### config.mk
export PLATFORM = asap7
export DESIGN_NAME = noise_lfsr_multi
export DESIGN_NICKNAME = d
export VERILOG_FILES = /design/src/rtl/noise_lfsr_multi.sv
export SDC_FILE = /design/constraint.sdc
export NUM_CORES = 1
export LEC_CHECK = 0
export BUFFER_PORTS_ARGS = -buffer_cell BUFx4_ASAP7_75t_R
export CORE_MARGIN = 1.5
export CORE_UTILIZATION = 45
export CORNER = WC
export CTS_CLUSTER_SIZE = 30
export DETAILED_ROUTE_END_ITERATION = 8
export PLACE_DENSITY = 0.67
export SYNTH_ARGS = -nofsm -noshare
export SYNTH_HDL_FRONTEND = slang
export SYNTH_SLANG_ARGS = --single-unit
### constraint.sdc
# times in ps, capacitances in fF
create_clock -name clk -period 505 [get_ports clk]
set_input_delay 101 -clock clk [delete_from_list [all_inputs] [get_ports clk]]
set_output_delay 101 -clock clk [all_outputs]
set_load 2 [all_outputs]
### src/rtl/noise_lfsr_multi.sv
// Multi-variant PSG noise generator: a prescaled or tone-driven trigger
// shifts an LFSR whose width and taps are selected at run time.
module noise_lfsr_multi #(
  parameter int LFSR_MAX_BITS   = 16,
  parameter int RATE_LOG2_0     = 4,
  parameter int RATE_LOG2_1     = 5,
  parameter int RATE_LOG2_2     = 6,
  parameter int CUSTOM_BITS     = 17,
  parameter int CUSTOM_TAP0     = 0,
  parameter int CUSTOM_TAP1     = 3,
  parameter int DEFAULT_VARIANT = 0
) (
  input  logic                     clk,
  input  logic                     reset,
  input  logic                     enable,
  input  logic                     control_write,
  input  logic [2:0]               control,
  input  logic [1:0]               variant,
  input  logic                     driven_by_tone,
  output logic                     out,
  output logic                     shift_strobe,
  output logic [LFSR_MAX_BITS-1:0] lfsr_state
);

  localparam int N  = LFSR_MAX_BITS;
  localparam int CW = RATE_LOG2_2 + 1;

  typedef logic [N-1:0] vec_t;

  // Widths wider than the physical register are clamped so an illegal
  // custom build still elaborates and stays inside the register.
  function automatic int clamp_w(input int w);
    if (w > N) return N;
    if (w < 2) return 2;
    return w;
  endfunction

  function automatic int clamp_t(input int t, input int w);
    if (t < 0)  return 0;
    if (t >= w) return w - 1;
    return t;
  endfunction

  function automatic vec_t bit_at(input int b);
    return vec_t'(1) << b;
  endfunction

  localparam int W0 = clamp_w(15);
  localparam int W1 = clamp_w(16);
  localparam int W2 = clamp_w(15);
  localparam int W3 = clamp_w(CUSTOM_BITS);

  localparam vec_t TOP0 = bit_at(W0 - 1);
  localparam vec_t TOP1 = bit_at(W1 - 1);
  localparam vec_t TOP2 = bit_at(W2 - 1);
  localparam vec_t TOP3 = bit_at(W3 - 1);

  localparam vec_t TAPA0 = bit_at(clamp_t(0, W0));
  localparam vec_t TAPA1 = bit_at(clamp_t(0, W1));
  localparam vec_t TAPA2 = bit_at(clamp_t(0, W2));
  localparam vec_t TAPA3 = bit_at(clamp_t(CUSTOM_TAP0, W3));

  localparam vec_t TAPB0 = bit_at(clamp_t(1, W0));
  localparam vec_t TAPB1 = bit_at(clamp_t(3, W1));
  localparam vec_t TAPB2 = bit_at(clamp_t(4, W2));
  localparam vec_t TAPB3 = bit_at(clamp_t(CUSTOM_TAP1, W3));

  // The top bit of the active width doubles as the seed value.
  function automatic vec_t top_of(input logic [1:0] v);
    case (v)
      2'd0:    return TOP0;
      2'd1:    return TOP1;
      2'd2:    return TOP2;
      default: return TOP3;
    endcase
  endfunction

  function automatic vec_t tap_a_of(input logic [1:0] v);
    case (v)
      2'd0:    return TAPA0;
      2'd1:    return TAPA1;
      2'd2:    return TAPA2;
      default: return TAPA3;
    endcase
  endfunction

  function automatic vec_t tap_b_of(input logic [1:0] v);
    case (v)
      2'd0:    return TAPB0;
      2'd1:    return TAPB1;
      2'd2:    return TAPB2;
      default: return TAPB3;
    endcase
  endfunction

  localparam logic [1:0] RESET_VAR  = DEFAULT_VARIANT[1:0];
  localparam vec_t       RESET_SEED = top_of(RESET_VAR);

  logic [2:0]    ctrl_q;
  logic [1:0]    var_q;
  logic [CW-1:0] counter;
  logic          edge_prev;
  vec_t          lfsr;
  logic          strobe_q;

  vec_t top;
  vec_t tap_a;
  vec_t tap_b;
  vec_t shifted;
  logic fb_bit;
  logic source;
  logic trig;

  // Next LFSR value for the latched variant, plus trigger edge detection.
  always_comb begin
    top    = top_of(var_q);
    tap_a  = tap_a_of(var_q);
    tap_b  = tap_b_of(var_q);
    fb_bit = |(lfsr & tap_a);
    if (ctrl_q[2]) fb_bit = fb_bit ^ (|(lfsr & tap_b));
    shifted = ((lfsr >> 1) & (top - vec_t'(1))) | (fb_bit ? top : '0);
    case (ctrl_q[1:0])
      2'd0:    source = counter[RATE_LOG2_0];
      2'd1:    source = counter[RATE_LOG2_1];
      2'd2:    source = counter[RATE_LOG2_2];
      default: source = driven_by_tone;
    endcase
    trig = source & ~edge_prev;
  end

  // A write reloads the seed and arms edge_prev so the trigger must be
  // seen low before the next shift; the counter keeps running through it.
  always_ff @(posedge clk) begin
    if (reset) begin
      ctrl_q    <= '0;
      var_q     <= RESET_VAR;
      counter   <= '0;
      edge_prev <= 1'b0;
      lfsr      <= RESET_SEED;
      strobe_q  <= 1'b0;
    end else begin
      if (enable) counter <= counter + 1'b1;
      if (control_write) begin
        ctrl_q    <= control;
        var_q     <= variant;
        lfsr      <= top_of(variant);
        edge_prev <= 1'b1;
        strobe_q  <= 1'b0;
      end else begin
        edge_prev <= source;
        strobe_q  <= trig;
        if (trig) lfsr <= (lfsr == '0) ? top : shifted;
      end
    end
  end

  assign out          = lfsr[0];
  assign shift_strobe = strobe_q;
  assign lfsr_state   = lfsr;

endmodule

==> impl_metrics.yaml, run 1 <==
outcome:
  status: "completed"
global_route:
  grt_max_degree: 35
  grt_pass1_vias: 1367
  grt_overflow: 0
  grt_usage_pct: 4.53
  grt_pass1_wl_um: 584
placed_design:
  port_buffers: 27
  gp_congestion: 0.519
  dpl_worst_slack_ps: 87.7
  post-place-cells: 225
  dpl.hpwl_um: 278
hold_path:
  min_path_type: "in -> reg"
sta:
  fin_ws_ps: 107
  worst_pin_slew_ps: 138
  hold_viol: 0
  rsz0062_at_grt: "false"
  timing.fmax_mhz: 2510
  setup_viol: 0
  fin_tns_setup_ps: 0
  period_share_pct: 78.8
  finalCriticalPeriod_ps: 398
  report.final.slew_viol_count: 0
  slew_headroom_pct: 56.9
  skew_ps: 5.60
synth:
  synth_area_sq_um: 22.6
  synth_flop_cell: "DFFHQNx1"
  yosys-top-cells-area: "DFFHQNx1 39%, OA211x2 9.8%, NAND2x1 8.9%"
  synth_cells: 173
  syn_avg_cell_area_sq_um: 0.131
  yosysTopAreaCell: "DFFHQNx1"
  yosys.area.top_type_share_pct: 38.7
  ys_ff_latch: 30
  ys_async_sr_fraction_pct: 0
  yosysSeqAreaShare_pct: 38.7
  ys_types: 30
  yosysWarnings: 1
  synth_nets: 183
clock_network:
  cts_resized: 0
  holdBufCountCts: 0
  cts.sinks: 30
  clk_latency_ps: 72
  cts-root-buf: "BUFx2"
  clock_path_buffers: 2
  clk_pin_slew_ps: 40
  htreeDepth: 2
  cts_made_buffers: 5
  tritoncts: "done"
  cts_setup_buffers: 0
job:
  max_cap_violations: 0
floorplanning:
  initial_core_util_pct: 47.3
  ios: 28
  rows: 25
  fp.dieW_um: 10.1
  dieArea_sq_um: 102
  die_height_um: 10.1
  core_sq_um: 47.7
setup_path:
  worst_setup_path_end_kind: "register"
  crit_required_ps: 575
  startpoint_type: "register"
  r2r_slack_ps: 107
  path_buf_inv: 2
  crit_type: "reg -> reg"
  max_stage_delay_ps: 108
  cp_slowest_cell: "DFFHQNx1"
  crit_family: "compound AO/OA/AOI/OAI gates"
  crit_path_cell_trace: "INVx3 > NAND2x2 > OAI21x1 > AO32x2 > BUFx5 > AO22x1 > OA22x2"
  critical_path.max_fanout: 34
  worst_ep_arrival_time_ps: 468
drt:
  wirelength_um: 357
  detail_route.wl_per_cell_um: 1.54
  wl_m3_um: 179
  wl_m4_um: 26
  viasPerCell: 6.00
  drc: 0
  dr.pass1.iters: 3
  vias: 1391
  drtIter0Drc: 20
  wl_m2_um: 131
  antenna_left: 0
final_layout:
  fin_cells: 232
  post-route-util_pct: 50.7
  syn2layout_area_growth_pct: 7.23
  drive_gt1_share_pct: 42.9
  n_fill_cell: 246
  layout.nets: 192
  diodes: 0
power_and_ir_drop:
  p_sw_share_pct: 25.8
  p_int_mw: 0.0794
  ir_drop_uv: 886
  p_leak_nw: 326
  p_sw_mw: 0.0277
  seqPwrFrac_pct: 56.8
  clockPowerShare_pct: 26.0
  combPwrFrac_pct: 17.2
  power_density_nw_per_um2: 4430
## per-stage QoR
step                      hold slack, ps  power (mW)  instance area [sq um]
after floorplan                     94.2      0.0805                   22.6
after global placement              97.0      0.0816                   23.7
after detailed placement            99.1      0.0819                   23.7
after CTS                           45.6       0.108                   24.2
after global routing                40.4       0.111                   24.2
final                               48.8       0.107                   24.2
## cell type report
cell class	instances	area, sq um	area share [%]
clock buffer	7	0.510	2.11
multi-input combinational	90	9.37	38.7
timing repair buffer	29	2.95	12.2
inverter	26	1.20	4.93
tap	50	1.46	6.02
sequential	30	8.75	36.1
## state kept, by name, indices dropped and copies added (netlist names)
register      cells
lfsr_state       16
counter           7
ctrl_q            3
var_q             2
edge_prev         1
shift_strobe      1
## Yosys cell counts, types with 2 or more instances
library cell and instances:
DFFHQNx1 30, INVx1 23, NAND2x1 23, OA211x2 19, BUFx6f 12, BUFx2 8
AND2x2 7, OAI21x1 6, BUFx3 5, OA21x2 5, AND3x1 4, OR3x1 4
AND4x1 3, AND5x1 2, AO21x1 2, AO32x1 2, BUFx12f 2, INVx2 2
NOR2x1 2, OR2x2 2
## layer usage
metal  track usage, %  part of all wire, %
M7                  0                    0
M6                  0                    0
M5               1.92                  5.6
M4               2.54                  7.3
M3               9.13                   50
M2               8.54                   37
## placed cells by master, fill, tap and decap left out, types with 2 or more instances in the layout
cell and count:
AND2x2 7, AND3x1 4, AND4x1 3, AND5x1 2, AO21x1 2, BUFx2 8
BUFx4 27, DFFHQNx1 30, INVx1 23, INVx2 2, NAND2x1 23, NOR2x1 2
OA211x2 19, OA21x2 5, OAI21x1 6, OR2x2 2, OR3x1 4
## power by group through the flow
stage	Clock [mW]	Sequential [mW]	Combinational (mW)
final	0.0279	0.0610	0.0185
after global routing	0.0305	0.0612	0.0195
after CTS	0.0286	0.0610	0.0187
after detailed placement	0	0.0633	0.0186
after global placement	0	0.0632	0.0184
after floorplan	0	0.0629	0.0176
## cell families after synthesis
kind of cell,share of synthesized area [%]
buf+inv,19.9
compound gates,18.8
flops,38.7
simple gates,20.4
xor+xnor,2.19
## path summary, 6_finish.rpt
kind                    end       start  depth (start not counted)
max          lfsr_state[14]   ctrl_q[1]                          7
min              counter[6]       reset                          2
max reg2reg  lfsr_state[14]   ctrl_q[1]                          7
min reg2reg      counter[3]  counter[3]                          2
(Power assumes the default switching activity.)
==> run 2: changes to the inputs <==
Settings changed: PLACE_DENSITY 0.67 to 0.7.
Clock period 505 ps to 324 ps, I/O delays scaled along.
==> impl_metrics.yaml, run 2 (synthesized netlist as in run 1, its figures left out) <==
hold_path:
  hold_end: "counter[6]"
  hold_depth: 2
  min_path_type: "in -> reg"
  hold_path.startpoint: "reset"
floorplanning:
  rows: 25
  die_height_um: 10.1
  initial_core_util_pct: 47.3
  fp.dieW_um: 10.1
  dieArea_sq_um: 102
  ios: 28
  core_sq_um: 47.7
drt:
  antenna_left: 0
  detail_route.wl_per_cell_um: 1.54
  wl_m3_um: 227
  wl_m4_um: 25
  wl_m2_um: 156
  viasPerCell: 5.75
  drtIter0Drc: 29
  vias: 1599
  wirelength_um: 427
  dr.pass1.iters: 4
  top_layer_used: "M5"
  drc: 0
global_route:
  grt_usage_pct: 5.33
  grt_overflow: 0
  grt_pass1_wl_um: 685
  grt_max_degree: 14
  grt_pass1_vias: 1595
final_layout:
  post-route-util_pct: 60.4
  diodes: 0
  drive_gt1_share_pct: 57.9
  largest_reg_flops: 16
  most-common-layout-cells: "35 x BUFx2, 30 x DFFHQNx1, 22 x NAND2x1, 19 x OA211x2, 18 x BUFx4"
  n_fill_cell: 247
  final_common_cell: "BUFx2"
  seq_area_sq_um: 8.75
  multi_input_area_sq_um: 9.43
  layout.nets: 237
  syn2layout_area_growth_pct: 27.7
  final_cell_area_sq_um: 28.9
sta:
  slew_headroom_pct: 75.3
  hold_viol: 0
  fin_ws_ps: -30.2
  skew_ps: 7.59
  period_share_pct: 109
  report.final.slew_viol_count: 0
  finalCriticalPeriod_ps: 354
  fin_tns_setup_ps: -483
  setup_viol: 20
  rsz0062_at_grt: "true"
  worst_pin_slew_ps: 79.1
  timing.fmax_mhz: 2820
clock_network:
  clock_path_buffers: 2
  cts.sinks: 30
  htreeDepth: 2
  clk_pin_slew_ps: 46
  clk_latency_ps: 76
  holdBufCountCts: 0
  tritoncts: "done"
  cts-root-buf: "BUFx2"
  cts_made_buffers: 5
placed_design:
  placed_area_sq_um: 26.0
  port_buffers: 27
  gp_congestion: 0.488
  dpl.hpwl_um: 320
power_and_ir_drop:
  ir_drop_uv: 1780
  p_leak_nw: 443
  power_density_nw_per_um2: 6860
  fin_total_pwr_mw: 0.198
setup_path:
  r2r-start: "ctrl_q[1]"
  r2r_slack_ps: -30
  reg2reg_depth: 7
  crit_type: "reg -> reg"
  critical_path.max_fanout: 11
  reg2reg_to: "lfsr_state[12]"
  worst_ep_arrival_time_ps: 411
  crit_required_ps: 381
  startpoint_type: "register"
  worst_setup_path_end_kind: "register"
job:
  max_cap_violations: 0
outcome:
  violations: "negative setup slack"
  status: "finished, violations left"
## run 2: cell types whose count changed in the layout (fill, tap and decap cells not counted), moves of 2 or more
cell	change
BUFx10	+2
BUFx2	+27
BUFx3	+10
BUFx4	-9
BUFx4f	+6
BUFx6f	+10
INVx1	-7
INVx2	+6
INVx3	+2
## run 2: cell type report
type                            count  area share [%]
Sequential cell                    30            30.3
Clock inverter                      1           0.253
Multi-Input combinational cell     90            32.7
Timing Repair Buffer               74            24.5
Clock buffer                        7            2.68
Tap cell                           50            5.05
Inverter                           26            4.55
## run 2: how the worst max path moves through the flow
stage | start | end | slack [ps] | depth (start not counted)
CTS | ctrl_q[1] | lfsr_state[5] | -34 | 7
finish | ctrl_q[1] | lfsr_state[12] | -30 | 7
global route | ctrl_q[1] | lfsr_state[3] | -41 | 7
floorplan | ctrl_q[1] | lfsr_state[13] | -56 | 9
detailed placement | enable | counter[6] | -39 | 7
global placement | enable | counter[6] | -32 | 7
## run 2: metrics by stage
stage	instances	hold slack [ps]	worst slack, ps
2_1_floorplan	173	58.2	-55.7
3_3_place_gp	254	97.2	-31.6
3_5_place_dp	254	97.3	-38.9
4_1_cts	270	4.93	-33.7
5_1_grt	278	1.47	-40.8
6_report	278	6.72	-30.2
## run 2: worst max-delay path: stages, from the launching register on
cell	delay, ps
DFFHQNx1	99
INVx3	24
NAND2x2	19
OAI21x1	19
AO32x2	71
BUFx6f	43
NAND2x1	18
OA211x2	41
## run 2: routing by layer
metal,vias to the layer above,GRT usage [%]
M2,855,9.82
M6,0,0
M1,657,-
M5,0,1.71
M4,25,2.50
M3,62,11.7
M7,-,0
## run 2: what timing repair did
action | in CTS | in global routing
setup buffers | 8 | 8
pin swaps | 6 | 2
endpoints found under the setup margin | 27 | 29
cloned | 0 | 1
resized for setup | 22 | 14
## run 2: where the power goes
| group | total [mW] | switching, mW | internal (mW) | leakage (nW) |
|---|---|---|---|---|
| clock network | 0.0650 | 0.0314 | 0.0336 | 14.3 |
| registers | 0.0934 | 0.00266 | 0.0906 | 79.8 |
| logic | 0.0397 | 0.0168 | 0.0226 | 349 |
| total | 0.198 | 0.0508 | 0.147 | 443 |
==> run 3: changes to the inputs <==
Settings changed: ABC_AREA set to 1, CTS_BUF_LIST set to BUFx16f_ASAP7_75t_R, MAX_ROUTING_LAYER set to M5.
==> impl_metrics.yaml, run 3 <==
outcome:
  status: "finished, violations left"
  violations: "negative setup slack"
synth:
  ys_async_sr_fraction_pct: 0
  synth_adder_area_share_pct: 0
  yosysSeqAreaShare_pct: 39.3
  synth_cells: 184
  yosysTopAreaCell: "DFFHQNx1"
  synth_comb_area_leader: "compound AO/OA/AOI/OAI gates"
  synth_area_sq_um: 22.2
  yosys-top-cells-area: "DFFHQNx1 39%, OA21x2 16%, NOR2x1 9.4%"
  yosysMostFrequentCell: "OA21x2"
  yosys.area_share.simple_pct: 25.2
  yosys.area.top_type_share_pct: 39.3
  synth_compound_area_share_pct: 25.3
  synth_flop_cell: "DFFHQNx1"
  ys_types: 19
  ys_ff_latch: 30
  syn_avg_cell_area_sq_um: 0.121
  synth-xor-area-share_pct: 0.721
  synthTopCellsByCount: "34 x OA21x2, 30 x DFFHQNx1, 30 x INVx1"
  yosysWarnings: 1
  synth_nets: 194
sta:
  setup_viol: 16
  fin_ws_ps: -5.46
  hold_viol: 0
  timing.fmax_mhz: 3040
  report.final.slew_viol_count: 0
  fin_tns_setup_ps: -60.1
  rsz0062_at_grt: "true"
  finalCriticalPeriod_ps: 329
  skew_ps: 3.34
  slew_headroom_pct: 73.2
  worst_pin_slew_ps: 85.7
  period_share_pct: 102
final_layout:
  largest_reg_flops: 16
  n_fill_cell: 247
  most-common-layout-cells: "34 x OA21x2, 31 x INVx1, 30 x DFFHQNx1, 27 x BUFx4, 24 x NOR2x1"
  multi_input_area_sq_um: 11.5
  diodes: 0
  drive_gt1_share_pct: 41.9
  final_common_cell: "OA21x2"
  seq_area_sq_um: 8.75
  syn2layout_area_growth_pct: 30.9
  post-route-util_pct: 62.0
  layout.nets: 238
setup_path:
  crit_type: "reg -> reg"
  startpoint_type: "register"
  critical_path.max_fanout: 11
  crit_required_ps: 359
  cp_common_cell: "OA21x2"
  max_stage_delay_ps: 95
  worst_ep_arrival_time_ps: 364
  crit_path_cell_trace: "INVx1 > NAND2x1 > AOI21x1 > OAI21x1 > BUFx6f > OA21x2 > OA21x2"
  cp_slowest_cell: "DFFHQNx1"
  worst_setup_path_end_kind: "register"
drt:
  drc: 0
  detail_route.wl_per_cell_um: 1.53
  antenna_left: 0
  wirelength_um: 427
  drtIter0Drc: 36
  vias: 1574
  dr.pass1.iters: 2
  viasPerCell: 5.64
global_route:
  grt_usage_pct: 7.33
  grt_overflow: 0
  grt_max_degree: 15
  grt_pass1_vias: 1662
  grt_pass1_wl_um: 716
floorplanning:
  ios: 28
  rows: 25
  initial_core_util_pct: 47.3
  die_height_um: 10.0
  core_sq_um: 47.0
  dieArea_sq_um: 101
  fp.dieW_um: 10.0
power_and_ir_drop:
  power_density_nw_per_um2: 8360
  fin_total_pwr_mw: 0.244
  p_leak_nw: 422
  ir_drop_uv: 2440
clock_network:
  htreeDepth: 2
  cts-root-buf: "BUFx16f"
  cts_made_buffers: 5
  cts.sinks: 30
  tritoncts: "done"
  clock_path_buffers: 2
  clk_pin_slew_ps: 13
  clk_latency_ps: 54
placed_design:
  port_buffers: 27
  gp_congestion: 0.593
  dpl.hpwl_um: 333
hold_path:
  min_path_type: "in -> reg"
job:
  max_cap_violations: 0
-- run 3: stage by stage --
| stage | instances | hold WS, ps | setup slack [ps] | cell area (sq um) |
|---|---|---|---|---|
| floorplan | 184 | 62.5 | -36.1 | 22.3 |
| global placement | 269 | 95.0 | -12.6 | 27.1 |
| detailed placement | 269 | 96.6 | -19.0 | 27.1 |
| CTS | 279 | 48.7 | -6.58 | 29.1 |
| global route | 279 | 49.9 | -18.7 | 29.1 |
| finish | 279 | 50.2 | -5.46 | 29.1 |
-- run 3: kinds of logic (layout without fill, tap and decap cells) --
family	after synthesis	count (layout)
xor gates and xnor gates	1	1
AOI/OAI and AO/OA	53	53
buffers and inverters	40	85
DFF	30	30
and+or+nand+nor	60	60
-- run 3: final cells by class --
type                    instances  area share [%]
inverters                      32            4.95
well taps                      50            5.01
multi-input cells             114            39.3
flip-flops and latches         30            30.0
repair buffers                 45            14.6
clock buffers                   5            5.51
clock inverters                 3           0.551
-- run 3: timing repair --
action,in CTS,in global routing
pin swaps,3,2
hold buffers,0,0
endpoints found under the hold margin,0,0
gates resized for setup,4,0
endpoints found under the setup margin,16,16
setup buffers,2,0
-- run 3: final timing paths --
path / to / depth (start not counted) / from / slack [ps]
max: lfsr_state[9] / 7 / ctrl_q[1] / -5
max reg2reg: lfsr_state[9] / 7 / ctrl_q[1] / -5
min reg2reg: counter[2] / 1 / counter[2] / 98
min: counter[5] / 2 / reset / 50
-- run 3: where the power goes --
part           internal (mW)  leakage, nW  switching (mW)  total, mW
logic                 0.0142          306          0.0133     0.0278
registers             0.0910         79.3         0.00262     0.0937
clock network         0.0846         37.1          0.0375      0.122
-- run 3: worst max-delay path: cells and delay by family (launching register included) --
family / cells / cell delay [ps]
AO/OA/AOI/OAI: 4 / 118
flip-flops: 1 / 95
buffers and inverters: 2 / 70
AND/OR/NAND/NOR: 1 / 26
-- run 3: layer usage --
layer  wire (um)  part of all wire, %  vias up  GRT usage (%)
M2           166                   39      831           11.2
M7             0                    0        -              -
M3           213                   50       57           11.4
M5            23                  5.4        0           2.60
M4            23                  5.4       22           2.23
M1             -                    -      664              -
M6             0                    0        0              -
